--- src/rtl/fre_ramp_pkg.sv ---
// rtl/fre_ramp_pkg.sv - shared state encoding and default sizing for the frequency-slew generator
package fre_ramp_pkg;

  localparam int W_DEF   = 20;
  localparam int CH_DEF  = 2;
  localparam int DIV_DEF = 4;

  typedef enum logic {
    ST_IDLE = 1'b0,
    ST_RAMP = 1'b1
  } ch_state_t;

endpackage

--- src/rtl/fre_ramp_ch.sv ---
// rtl/fre_ramp_ch.sv - one slew channel: target/step registers, idle/ramp FSM, clamped step datapath
module fre_ramp_ch
  import fre_ramp_pkg::*;
#(
  parameter int W = W_DEF
) (
  input  logic         clk,
  input  logic         rst_n,
  input  logic         tick,
  input  logic         load,
  input  logic [W-1:0] need,
  input  logic [W-1:0] gap,
  output logic [W-1:0] out,
  output logic         busy,
  output logic         done
);

  ch_state_t    state;
  logic [W-1:0] cur;
  logic [W-1:0] tgt;
  logic [W-1:0] stp;
  logic         up;
  logic [W-1:0] diff;
  logic [W-1:0] nxt;

  // Distance is always larger-minus-smaller, so a step that would reach or
  // pass the target clamps onto it instead of overshooting or wrapping.
  always_comb begin
    up   = cur < tgt;
    diff = up ? (tgt - cur) : (cur - tgt);
    nxt  = tgt;
    if (stp != '0 && diff > stp) begin
      nxt = up ? (cur + stp) : (cur - stp);
    end
  end

  always_ff @(posedge clk or negedge rst_n) begin
    if (!rst_n) begin
      state <= ST_IDLE;
      cur   <= '0;
      tgt   <= '0;
      stp   <= '0;
      busy  <= 1'b0;
      done  <= 1'b0;
    end else begin
      done <= 1'b0;
      if (load) begin
        tgt <= need;
        stp <= gap;
        if (need == cur) begin
          state <= ST_IDLE;
          busy  <= 1'b0;
          done  <= 1'b1;
        end else begin
          state <= ST_RAMP;
          busy  <= 1'b1;
        end
      end else if (state == ST_RAMP && tick) begin
        cur <= nxt;
        if (nxt == tgt) begin
          state <= ST_IDLE;
          busy  <= 1'b0;
          done  <= 1'b1;
        end
      end
    end
  end

  assign out = cur;

endmodule

--- src/rtl/fre_ramp.sv ---
// rtl/fre_ramp.sv - multi-channel frequency-slew generator with a shared update prescaler
module fre_ramp
  import fre_ramp_pkg::*;
#(
  parameter int W   = W_DEF,
  parameter int CH  = CH_DEF,
  parameter int DIV = DIV_DEF
) (
  input  logic            clk,
  input  logic            rst_n,
  input  logic            en,
  input  logic [CH*W-1:0] fre_need,
  input  logic [CH*W-1:0] fre_gap,
  input  logic [CH-1:0]   fre_load,
  output logic [CH*W-1:0] fre_out,
  output logic [CH-1:0]   fre_busy,
  output logic [CH-1:0]   fre_done
);

  localparam int CW = (DIV > 1) ? $clog2(DIV) : 1;
  localparam logic [CW-1:0] CNT_MAX = CW'(DIV - 1);

  logic [CW-1:0] cnt;
  logic          tick;

  assign tick = en && (cnt == CNT_MAX);

  // Dropping en restarts the phase, so a resumed ramp waits a full DIV clocks.
  always_ff @(posedge clk or negedge rst_n) begin
    if (!rst_n) begin
      cnt <= '0;
    end else if (!en || cnt == CNT_MAX) begin
      cnt <= '0;
    end else begin
      cnt <= cnt + 1'b1;
    end
  end

  for (genvar g = 0; g < CH; g++) begin : g_ch
    fre_ramp_ch #(
      .W(W)
    ) u_ch (
      .clk  (clk),
      .rst_n(rst_n),
      .tick (tick),
      .load (fre_load[g]),
      .need (fre_need[g*W +: W]),
      .gap  (fre_gap[g*W +: W]),
      .out  (fre_out[g*W +: W]),
      .busy (fre_busy[g]),
      .done (fre_done[g])
    );
  end

endmodule

--- config.mk ---
export PLATFORM = asap7
export DESIGN_NAME = fre_ramp
export DESIGN_NICKNAME = d
export VERILOG_FILES = /design/src/rtl/fre_ramp_pkg.sv /design/src/rtl/fre_ramp_ch.sv /design/src/rtl/fre_ramp.sv
export SDC_FILE = /design/constraint.sdc
export NUM_CORES = 1
export LEC_CHECK = 0
export BUFFER_PORTS_ARGS = -buffer_cell BUFx4_ASAP7_75t_R
export CORE_UTILIZATION = 35
export CORNER = TC
export CTS_CLUSTER_SIZE = 16
export DETAILED_ROUTE_END_ITERATION = 8
export PLACE_DENSITY = 0.65
export RECOVER_POWER = 100
export SETUP_SLACK_MARGIN = 50.0
export SYNTH_ARGS = -nofsm -noshare
export SYNTH_HDL_FRONTEND = slang
export SYNTH_SLANG_ARGS = --single-unit
--- constraint.sdc ---
# times in ps, capacitances in fF
create_clock -name clk -period 830 [get_ports clk]
set_input_delay 166 -clock clk [delete_from_list [all_inputs] [get_ports clk]]
set_output_delay 166 -clock clk [all_outputs]
set_load 0.5 [all_outputs]
==> flow_summary.yaml, run 1 <==
worst_hold_path:
  holdPathEnd: "g_ch[1].u_ch.out[3]$_DFFE_PN0P_"
  worstHoldStart: "g_ch[1].u_ch.out[3]$_DFFE_PN0P_"
  holdPathStages: 1
  hp-class: "reg2reg"
worst_setup_path:
  cp-start-kind: "flip-flop"
  cpMaxStageDelayCell: "DFFASRHQNx1"
  arrival_ps: 867
  r2r_setup_slack_ps: 38
  r2r_cells: 22
  crit_buf_inv: 4
  worstSetupEndpointType: "flip-flop"
  startpoint: "g_ch[1].u_ch.out[7]$_DFFE_PN0P_"
  worstSetupPathType: "reg2reg"
  crit_required_ps: 905
  crit_chain: "BUFx2 -> INVx1 -> NAND2x1 -> OAI21x1 -> AO21x2 -> OAI21x1 -> OA21x2 -> NAND2x1 -> XNOR2x2 -> FAx1 -> BUFx2 -> BUFx2 -> FAx1 -> MAJx2 -> OAI21x1 -> OA21x2 -> OA211x2 -> AO221x1 -> OR5x1 -> OA31x2 -> OR4x1 -> OA211x2"
  critPathMaxFanout: 9
  slowest_delay_ps: 66
  cp_top_family: "compound AO/OA/AOI/OAI gates"
  rr_endpoint: "g_ch[1].u_ch.state$_DFFE_PN0P_"
  regToRegStartpoint: "g_ch[1].u_ch.out[7]$_DFFE_PN0P_"
layout:
  fin_nets: 2732
  drive_gt1_share_pct: 42.2
  nFillCells: 4090
  area_growth_pct: 10.6
  n_antenna_cell: 0
yosys:
  synth_cell_type_count: 53
  synth.most_common_cell: "AO21x1"
  syn_area_per_cell_um2: 0.120
  ys_seq_elements: 126
  ys_seq_area_share_pct: 16.5
  synthTopCellsByCount: "252 x AO21x1, 229 x AND2x2, 182 x NAND2x1"
  yosysWarnings: 1
  netlist_instances: 2412
  async_flop_share_pct: 100
  netlist_area_um2: 289
  ys_top_cells_by_area: "DFFASRHQNx1 17%, XNOR2x2 8.8%, AO21x1 7.6%"
  synth_top_area_share_pct: 16.5
  ys.flop_type: "DFFASRHQNx1"
  yosysTopAreaCell: "DFFASRHQNx1"
pwr:
  powerDensity_nw_per_um2: 10800
  power_uw: 3450
  peakVddDrop_v: 0.00299
  power_leakage_uw: 0.246
routing:
  wl_um: 9290
  drtIter0Drc: 884
  drc: 0
  dr.pass1.iters: 4
  routed-wl-m3_um: 4400
  routed_via_density: 8.83
  ant_nets: 0
  wire_per_inst_um: 3.18
  wl_m2_um: 3260
  vias: 25800
  route.m4.wl_um: 1400
cts:
  clk_pin_slew_ps: 14
  tritoncts: "done"
  clk_latency_ps: 90
  clock_path_buffers: 2
  cts_hold_buf: 0
  numCtsBuffers: 17
  cts-htree-levels: 4
  cts.sinks: 126
  cts-root-buf: "BUFx8"
timing:
  fin_crit_ps: 792
  relSlewSlack_pct: 11.2
  slew_viol_final: 0
  fmax_ghz: 1.26
  tns_ps: 0
  worst_pin_slew_ps: 284
  setup_viol: 0
  finalCritPeriodShare_pct: 95.5
  hold_viol_final: 0
  holdWs_ps: 74.0
  rsz0062_at_grt: "yes"
  fin_worst_skew_ps: 13.9
  timing.final.ws_setup_ps: 37.7
floorplan:
  core_area_um2: 821
  rows: 106
  die_area_um2: 945
  dieWidth_um: 30.7
  io_pins: 129
  initial_core_util_pct: 35.2
  fp.dieH_um: 30.7
placement:
  hpwl_um: 7200
  io_buffers: 128
  pre_cts_ws_ps: 52.5
  place.gp.congestion: 0.649
run_status:
  status: "finished, final reports clean"
flow_run:
  cap_viol_max_count: 0
grt:
  overflow: 0
  grt_pass1_vias: 22200
  grt_max_degree: 58
  grt_pass1_wl_um: 13300
  track_usage_pct: 11.5
## power breakdown
group          leakage [uW]  switching, uW  internal, uW  total, uW
sequential           0.0215           59.1           199        258
clock                0.0107            102           162        263
combinational         0.213           1490          1430       2930
total                 0.246           1650          1800       3450
## worst max-delay path by stage
| stage | end | slack [ps] | cells after the start |
|---|---|---|---|
| 6_report | g_ch[1].u_ch.state$_DFFE_PN0P_ | 38 | 22 |
| 5_1_grt | g_ch[1].u_ch.state$_DFFE_PN0P_ | 25 | 22 |
| 4_1_cts | g_ch[1].u_ch.state$_DFFE_PN0P_ | 52 | 21 |
| 3_5_place_dp | g_ch[1].u_ch.state$_DFFE_PN0P_ | 52 | 21 |
| 3_3_place_gp | g_ch[1].u_ch.state$_DFFE_PN0P_ | 55 | 22 |
| 2_1_floorplan | g_ch[0].u_ch.busy$_DFFE_PN0P_ | 50 | 24 |
## registers in the layout (all words and copies together) (netlist names)
signal / cells
g_ch.u_ch.tgt: 40
g_ch.u_ch.busy: 1
g_ch.u_ch.done: 2
cnt: 2
g_ch.u_ch.out: 40
g_ch.u_ch.stp: 40
g_ch.u_ch.state: 1
## worst reg2reg max path: stages, from the launching register on
cell,delay (ps)
DFFASRHQNx1,66
BUFx2,34
INVx1,34
NAND2x1,46
OAI21x1,24
AO21x2,34
OAI21x1,17
OA21x2,28
NAND2x1,11
XNOR2x2,32
FAx1,28
BUFx2,32
BUFx2,21
FAx1,35
MAJx2,45
OAI21x1,20
OA21x2,41
OA211x2,39
AO221x1,31
OR5x1,54
OA31x2,29
OR4x1,42
OA211x2,36
## what timing repair did
| action | CTS | global route |
|---|---|---|
| setup endpoints to repair | 1 | 15 |
| gates resized for setup | 0 | 8 |
| gates cloned | 0 | 1 |
| pin swaps | 0 | 7 |
| setup buffers | 7 | 41 |
## final cells by class
type,count,area [um^2],share of cell area [%]
multi-input cells,1947,220,68.8
flip-flops and latches,126,47.8,14.9
repair buffers,255,24.2,7.56
well taps,266,7.76,2.43
inverters,170,7.52,2.35
clock buffers,22,6.14,1.92
tie cells,126,5.51,1.72
clock inverters,10,0.948,0.296
## through the flow
step | utilization (%) | cells | area (um^2)
6_report | 39.0 | 2922 | 320
5_1_grt | 39.0 | 2922 | 320
2_1_floorplan | - | 2537 | 295
3_5_place_dp | 37.7 | 2841 | 309
4_1_cts | 38.6 | 2880 | 317
3_3_place_gp | 37.7 | 2841 | 309
## kinds of logic (layout without fill, tap and decap cells)
kind of cell	Yosys count	count (layout)	share of synthesized area (%)
other	1	126	0.0151
adders and majority gates	39	39	1.87
AOI/OAI and AO/OA	809	810	33.0
xor gates and xnor gates	246	246	13.7
DFF	126	126	16.5
and+or+nand+nor	852	852	27.4
buffers and inverters	339	457	7.47
## layout by cell type, fill, tap and decap left out, drive strengths merged, types with 49 or more instances in the layout
cell | Yosys | routed
NOR2 | 59 | 59
AO22 | 49 | 49
DFFASRHQN | 126 | 126
AND4 | 55 | 55
OR3 | 93 | 93
AO21 | 253 | 254
XNOR2 | 168 | 168
OA21 | 99 | 99
XOR2 | 78 | 78
AND3 | 84 | 84
TIEHI | 1 | 126
NAND2 | 182 | 182
AOI21 | 57 | 57
OA211 | 113 | 113
BUF | 169 | 277
AND2 | 230 | 230
INV | 170 | 180
## layer usage
metal	up-vias	share of wire, %	GRT usage [%]
M4	216	15	4.30
M3	2275	47	22.5
M2	14300	35	27.1
M7	-	0	0
M5	6	2.3	2.24
M1	9048	-	-
M6	0	0.065	0
(Power assumes the default switching activity.)
==> inputs of run 2 (changes only) <==
==> constraint.sdc (replaced) <==
# times in ps, capacitances in fF
create_clock -name clk -period 664 [get_ports clk]
set_input_delay 132.8 -clock clk [delete_from_list [all_inputs] [get_ports clk]]
set_output_delay 132.8 -clock clk [all_outputs]
set_load 0.5 [all_outputs]
==> run 2 against run 1 <==
Net effect:
- final area is 13% higher
- non-clock buffer count rose by 415
- register-to-register slack worse by 93 ps
- die area stayed put
- worst hold slack better by 2.4 ps
- the flow now finishes with violations (negative setup slack)
- final cell count up 14%
- count of clock-buffer cells in the layout is 3 lower
- global-route usage increased by 0.66 points
- combinational power up 53%
- sequential power increased by 17%
- via count rose by 7.4%
- critical path depth is 1 higher
==> flow_summary.yaml, run 2 (synthesis results as in run 1) <==
run_status:
  status: "complete, but fails checks"
  violations: "negative setup slack"
worst_setup_path:
  arrival_ps: 794
  worstSetupPathType: "reg2reg"
  worstSetupEndpointType: "flip-flop"
  critPathMaxFanout: 3
  cp-start-kind: "flip-flop"
  crit_required_ps: 738
floorplan:
  io_pins: 129
  dieWidth_um: 30.7
  die_area_um2: 945
  fp.dieH_um: 30.7
  rows: 106
  initial_core_util_pct: 35.2
  core_area_um2: 821
cts:
  cts.sinks: 126
  cts-root-buf: "BUFx8"
  clock_path_buffers: 2
  cts_hold_buf: 0
  numCtsBuffers: 17
  clk_latency_ps: 87
  clk_pin_slew_ps: 13
  tritoncts: "done"
  cts-htree-levels: 4
grt:
  grt_max_degree: 60
  grt_pass1_wl_um: 14100
  track_usage_pct: 12.2
  overflow: 0
  grt_pass1_vias: 24000
timing:
  relSlewSlack_pct: 9.69
  timing.final.ws_setup_ps: -55.5
  fin_worst_skew_ps: 10.3
  hold_viol_final: 0
  finalCritPeriodShare_pct: 108
  slew_viol_final: 0
  setup_viol: 44
  worst_pin_slew_ps: 289
  fin_crit_ps: 720
  fmax_ghz: 1.39
  rsz0062_at_grt: "yes"
routing:
  drc: 0
  wire_per_inst_um: 2.93
  drtIter0Drc: 715
  wl_um: 9790
  vias: 27700
  ant_nets: 0
  routed_via_density: 8.30
  dr.pass1.iters: 4
pwr:
  powerDensity_nw_per_um2: 14100
  power_leakage_uw: 0.306
  peakVddDrop_v: 0.00511
placement:
  io_buffers: 128
  place.gp.congestion: 0.648
  hpwl_um: 7880
  dp.cells: 3250
layout:
  fin_nets: 3146
  drive_gt1_share_pct: 51.1
  final_cell_mix: "454 x BUFx3, 247 x AO21x1, 218 x AND2x2"
  final_common_cell: "BUFx3"
  n_antenna_cell: 0
  instances_no_fill: 3336
  final_util_pct: 43.9
  nFillCells: 4122
  area_growth_pct: 24.6
flow_run:
  cap_viol_max_count: 0
worst_hold_path:
  hp-class: "in2reg"
## run 2: critical path, stage by stage (launching register included)
cell	delay (ps)
DFFASRHQNx1	66
BUFx2	32
BUFx6f	19
NAND2x1	14
AO32x1	35
AO21x1	28
AOI21x1	16
OA21x2	25
NAND2x2	12
XNOR2x2	40
FAx1	36
OA211x2	39
OA211x2	27
AOI211x1	11
MAJx2	33
AO221x2	45
BUFx3	23
AO31x2	19
XNOR2x2	31
NOR2x1	10
OR5x1	44
OA31x2	26
OR4x1	41
OA211x2	34
## run 2: metrics by stage
| stage | cell area, um^2 | total power [uW] | hold WS [ps] | setup WS, ps | TNS, ps |
|---|---|---|---|---|---|
| final | 360 | 5090 | 76.4 | -55.5 | -1775 |
| after global routing | 360 | 5230 | 70.0 | -66.9 | -2119 |
| after CTS | 357 | 4970 | 69.0 | -49.5 | -916 |
| after detailed placement | 346 | 4520 | 79.5 | -48.6 | -1063 |
| after global placement | 346 | 4490 | 79.8 | -39.6 | -823 |
| after floorplan | 296 | 3430 | 73.0 | -111 | -682 |
## run 2: layer usage
| layer | wire length (um) | track usage [%] | up-vias | share of wire, % |
|---|---|---|---|---|
| M1 | - | - | 9873 | - |
| M4 | 1440 | 4.28 | 199 | 15 |
| M3 | 4670 | 24.3 | 2455 | 48 |
| M5 | 237 | 2.33 | 2 | 2.4 |
| M7 | 0 | 0 | - | 0 |
| M6 | 1 | 0 | 0 | 0.010 |
| M2 | 3440 | 28.4 | 15200 | 35 |
## run 2: final timing paths
kind	slack (ps)	startpoint	depth (start not counted)	end
worst min-delay path	76	fre_gap[39]	2	g_ch[1].u_ch.stp[19]$_DFFE_PN0P_
min in group asynchronous	88	rst_n	1	g_ch[1].u_ch.stp[9]$_DFFE_PN0P_
worst min register to register	79	g_ch[0].u_ch.busy$_DFFE_PN0P_	2	g_ch[0].u_ch.busy$_DFFE_PN0P_
worst max-delay path	-56	g_ch[1].u_ch.out[11]$_DFFE_PN0P_	23	g_ch[1].u_ch.state$_DFFE_PN0P_
max in group asynchronous	357	rst_n	2	g_ch[0].u_ch.tgt[7]$_DFFE_PN0P_
worst max register to register	-56	g_ch[1].u_ch.out[11]$_DFFE_PN0P_	23	g_ch[1].u_ch.state$_DFFE_PN0P_
## run 2: report_power, final
part | internal (uW) | switching (uW) | leakage (uW)
Combinational | 2390 | 2080 | 0.274
Clock | 194 | 129 | 0.0106
Sequential | 248 | 52.8 | 0.0215
Total | 2840 | 2260 | 0.306
## run 2: layout make-up
class	instances	area, um^2	share of cell area, %
well taps	266	7.76	2.15
tie cells	126	5.51	1.53
multi-input cells	1946	221	61.4
inverters	170	7.81	2.17
clock inverters	13	1.49	0.413
flip-flops and latches	126	47.8	13.3
clock buffers	19	5.72	1.59
repair buffers	670	63.0	17.5
## run 2: repair_timing
item | 4_1_cts | 5_1_grt
pin swaps | 50 | 38
endpoints found under the setup margin | 44 | 44
cloned | 2 | 1
setup buffers | 27 | 24
resized for setup | 37 | 27
==> inputs of run 3 (changes only) <==
--- a/config.mk
+++ b/config.mk
@@ -8,10 +8,10 @@
 export BUFFER_PORTS_ARGS = -buffer_cell BUFx4_ASAP7_75t_R
 export CORE_UTILIZATION = 35
 export CORNER = TC
+export CTS_CLUSTER_DIAMETER = 40
 export CTS_CLUSTER_SIZE = 16
 export DETAILED_ROUTE_END_ITERATION = 8
 export PLACE_DENSITY = 0.65
-export RECOVER_POWER = 100
 export SETUP_SLACK_MARGIN = 50.0
 export SYNTH_ARGS = -nofsm -noshare
 export SYNTH_HDL_FRONTEND = slang
==> constraint.sdc (replaced) <==
# times in ps, capacitances in fF
create_clock -name clk -period 664 [get_ports clk]
set_input_delay 66.4 -clock clk [delete_from_list [all_inputs] [get_ports clk]]
set_output_delay 66.4 -clock clk [all_outputs]
set_load 0.5 [all_outputs]
==> run 3 against run 2 <==
Net effect:
- the run still ends with negative setup slack unresolved
- die area unchanged
- wire length increased by 0.63%
- non-clock buffer count increased by 1
- setup slack got worse by 3.9 ps
- final area increased by 0.49%
- register-to-register slack got worse by 4 ps
- global-route usage increased by 0.10 points
- worst hold slack got worse by 71 ps
- clock power about the same
- critical path type unchanged
- critical endpoint is now g_ch[0].u_ch.busy$_DFFE_PN0P_
- largest cell class unchanged
==> flow_summary.yaml, run 3 (synthesis results as in run 1) <==
timing:
  relSlewSlack_pct: 33.9
  fin_worst_skew_ps: 12.0
  timing.final.ws_setup_ps: -59.4
  slew_viol_final: 0
  worst_pin_slew_ps: 211
  fin_crit_ps: 723
  rsz0062_at_grt: "yes"
  setup_viol: 44
  fmax_ghz: 1.38
  hold_viol_final: 0
  finalCritPeriodShare_pct: 109
  tns_ps: -1289
grt:
  track_usage_pct: 12.3
  overflow: 0
  grt_pass1_wl_um: 14200
  grt_max_degree: 60
  grt_pass1_vias: 24300
floorplan:
  initial_core_util_pct: 35.2
  core_area_um2: 821
  fp.dieH_um: 30.7
  io_pins: 129
  rows: 106
  dieWidth_um: 30.7
  die_area_um2: 945
worst_setup_path:
  cp-start-kind: "flip-flop"
  worstSetupPathType: "reg2reg"
  worstSetupEndpointType: "flip-flop"
  critPathMaxFanout: 4
  arrival_ps: 778
  crit_required_ps: 718
routing:
  dr.pass1.iters: 4
  routed_via_density: 8.34
  vias: 27800
  wl_um: 9850
  drtIter0Drc: 690
  drc: 0
  ant_nets: 0
  wire_per_inst_um: 2.95
layout:
  final_common_cell: "BUFx3"
  n_antenna_cell: 0
  area_growth_pct: 25.2
  instances_no_fill: 3336
  final_cell_mix: "481 x BUFx3, 248 x AO21x1, 214 x AND2x2"
  final_util_pct: 44.1
  fin_nets: 3147
  nFillCells: 4089
  drive_gt1_share_pct: 51.4
flow_run:
  cap_viol_max_count: 0
worst_hold_path:
  hp-class: "in2async"
cts:
  cts-htree-levels: 4
  tritoncts: "done"
  cts.sinks: 126
  cts-root-buf: "BUFx8"
  clock_path_buffers: 2
  numCtsBuffers: 17
  clk_latency_ps: 88
  clk_pin_slew_ps: 14
pwr:
  powerDensity_nw_per_um2: 14300
  peakVddDrop_v: 0.00431
  power_leakage_uw: 0.309
  power_uw: 5170
placement:
  hpwl_um: 7830
  pre_cts_ws_ps: -44.3
  place.gp.congestion: 0.639
  dp.cells: 3239
  io_buffers: 128
run_status:
  status: "complete, but fails checks"
  violations: "negative setup slack"
-- run 3: area by class of cell --
type                       instances  area (um^2)  area share [%]
clock inverter                    11         1.20           0.330
tap                              266         7.76            2.14
tie                              126         5.51            1.52
inverter                         170         7.83            2.16
sequential                       126         47.8            13.2
multi-input combinational       1946          222            61.3
timing repair buffer             671         64.3            17.7
clock buffer                      20         5.89            1.63
-- run 3: worst max-delay path: stages (launching register included) --
cell and delay [ps]:
DFFASRHQNx1 66, XNOR2x2 43, AND2x4 21, AO32x1 40, AOI22x1 29, AOI21x1 22, OR3x1 35, XNOR2x2 33
FAx1 22, BUFx3 26, BUFx6f 17, FAx1 21, INVx1 19, OR3x1 35, AO31x2 26, BUFx3 20
OA211x2 34, OA21x2 26, XNOR2x2 31, XNOR2x2 38, OA21x2 20, AO31x2 20, AND3x4 28, OAI22x1 14
-- run 3: where the power goes --
part	internal, uW	leakage, uW	switching [uW]
sequential	248	0.0215	54.3
clock	196	0.0104	127
combinational	2440	0.277	2100
-- run 3: per-stage QoR --
step,instance area (um^2),hold WS (ps)
final,362,5.14
after CTS,358,1.85
after global routing,362,1.42
after detailed placement,345,79.4
after floorplan,296,45.2
after global placement,345,79.3
-- run 3: repair_timing --
action / in CTS / in global routing
pin swaps: 60 / 81
cloned: 1 / 0
endpoints found under the setup margin: 44 / 44
endpoints found under the hold margin: 19 / 0
hold buffers: 1 / 0
setup buffers: 37 / 27
gates resized for setup: 56 / 36
-- run 3: path summary, 6_finish.rpt --
kind / from / endpoint / slack (ps) / depth (start not counted)
setup / recovery: g_ch[0].u_ch.out[3]$_DFFE_PN0P_ / g_ch[0].u_ch.busy$_DFFE_PN0P_ / -59 / 23
hold / removal: rst_n / g_ch[1].u_ch.stp[9]$_DFFE_PN0P_ / 5 / 2
setup reg to reg: g_ch[0].u_ch.out[3]$_DFFE_PN0P_ / g_ch[0].u_ch.busy$_DFFE_PN0P_ / -59 / 23
hold reg to reg: g_ch[0].u_ch.busy$_DFFE_PN0P_ / g_ch[0].u_ch.busy$_DFFE_PN0P_ / 82 / 2
max in group asynchronous: rst_n / g_ch[0].u_ch.stp[11]$_DFFE_PN0P_ / 514 / 3
min in group clk: fre_gap[38] / g_ch[1].u_ch.stp[18]$_DFFE_PN0P_ / 7 / 2
-- run 3: metal layers --
metal	global-route usage (%)	vias up	routed length, um	part of all wire [%]
M6	0	0	0	0
M7	0	-	0	0
M5	2.29	2	217	2.2
M4	4.36	200	1400	14
M3	24.6	2320	4730	48
M2	28.4	15400	3490	35
M1	-	9874	-	-
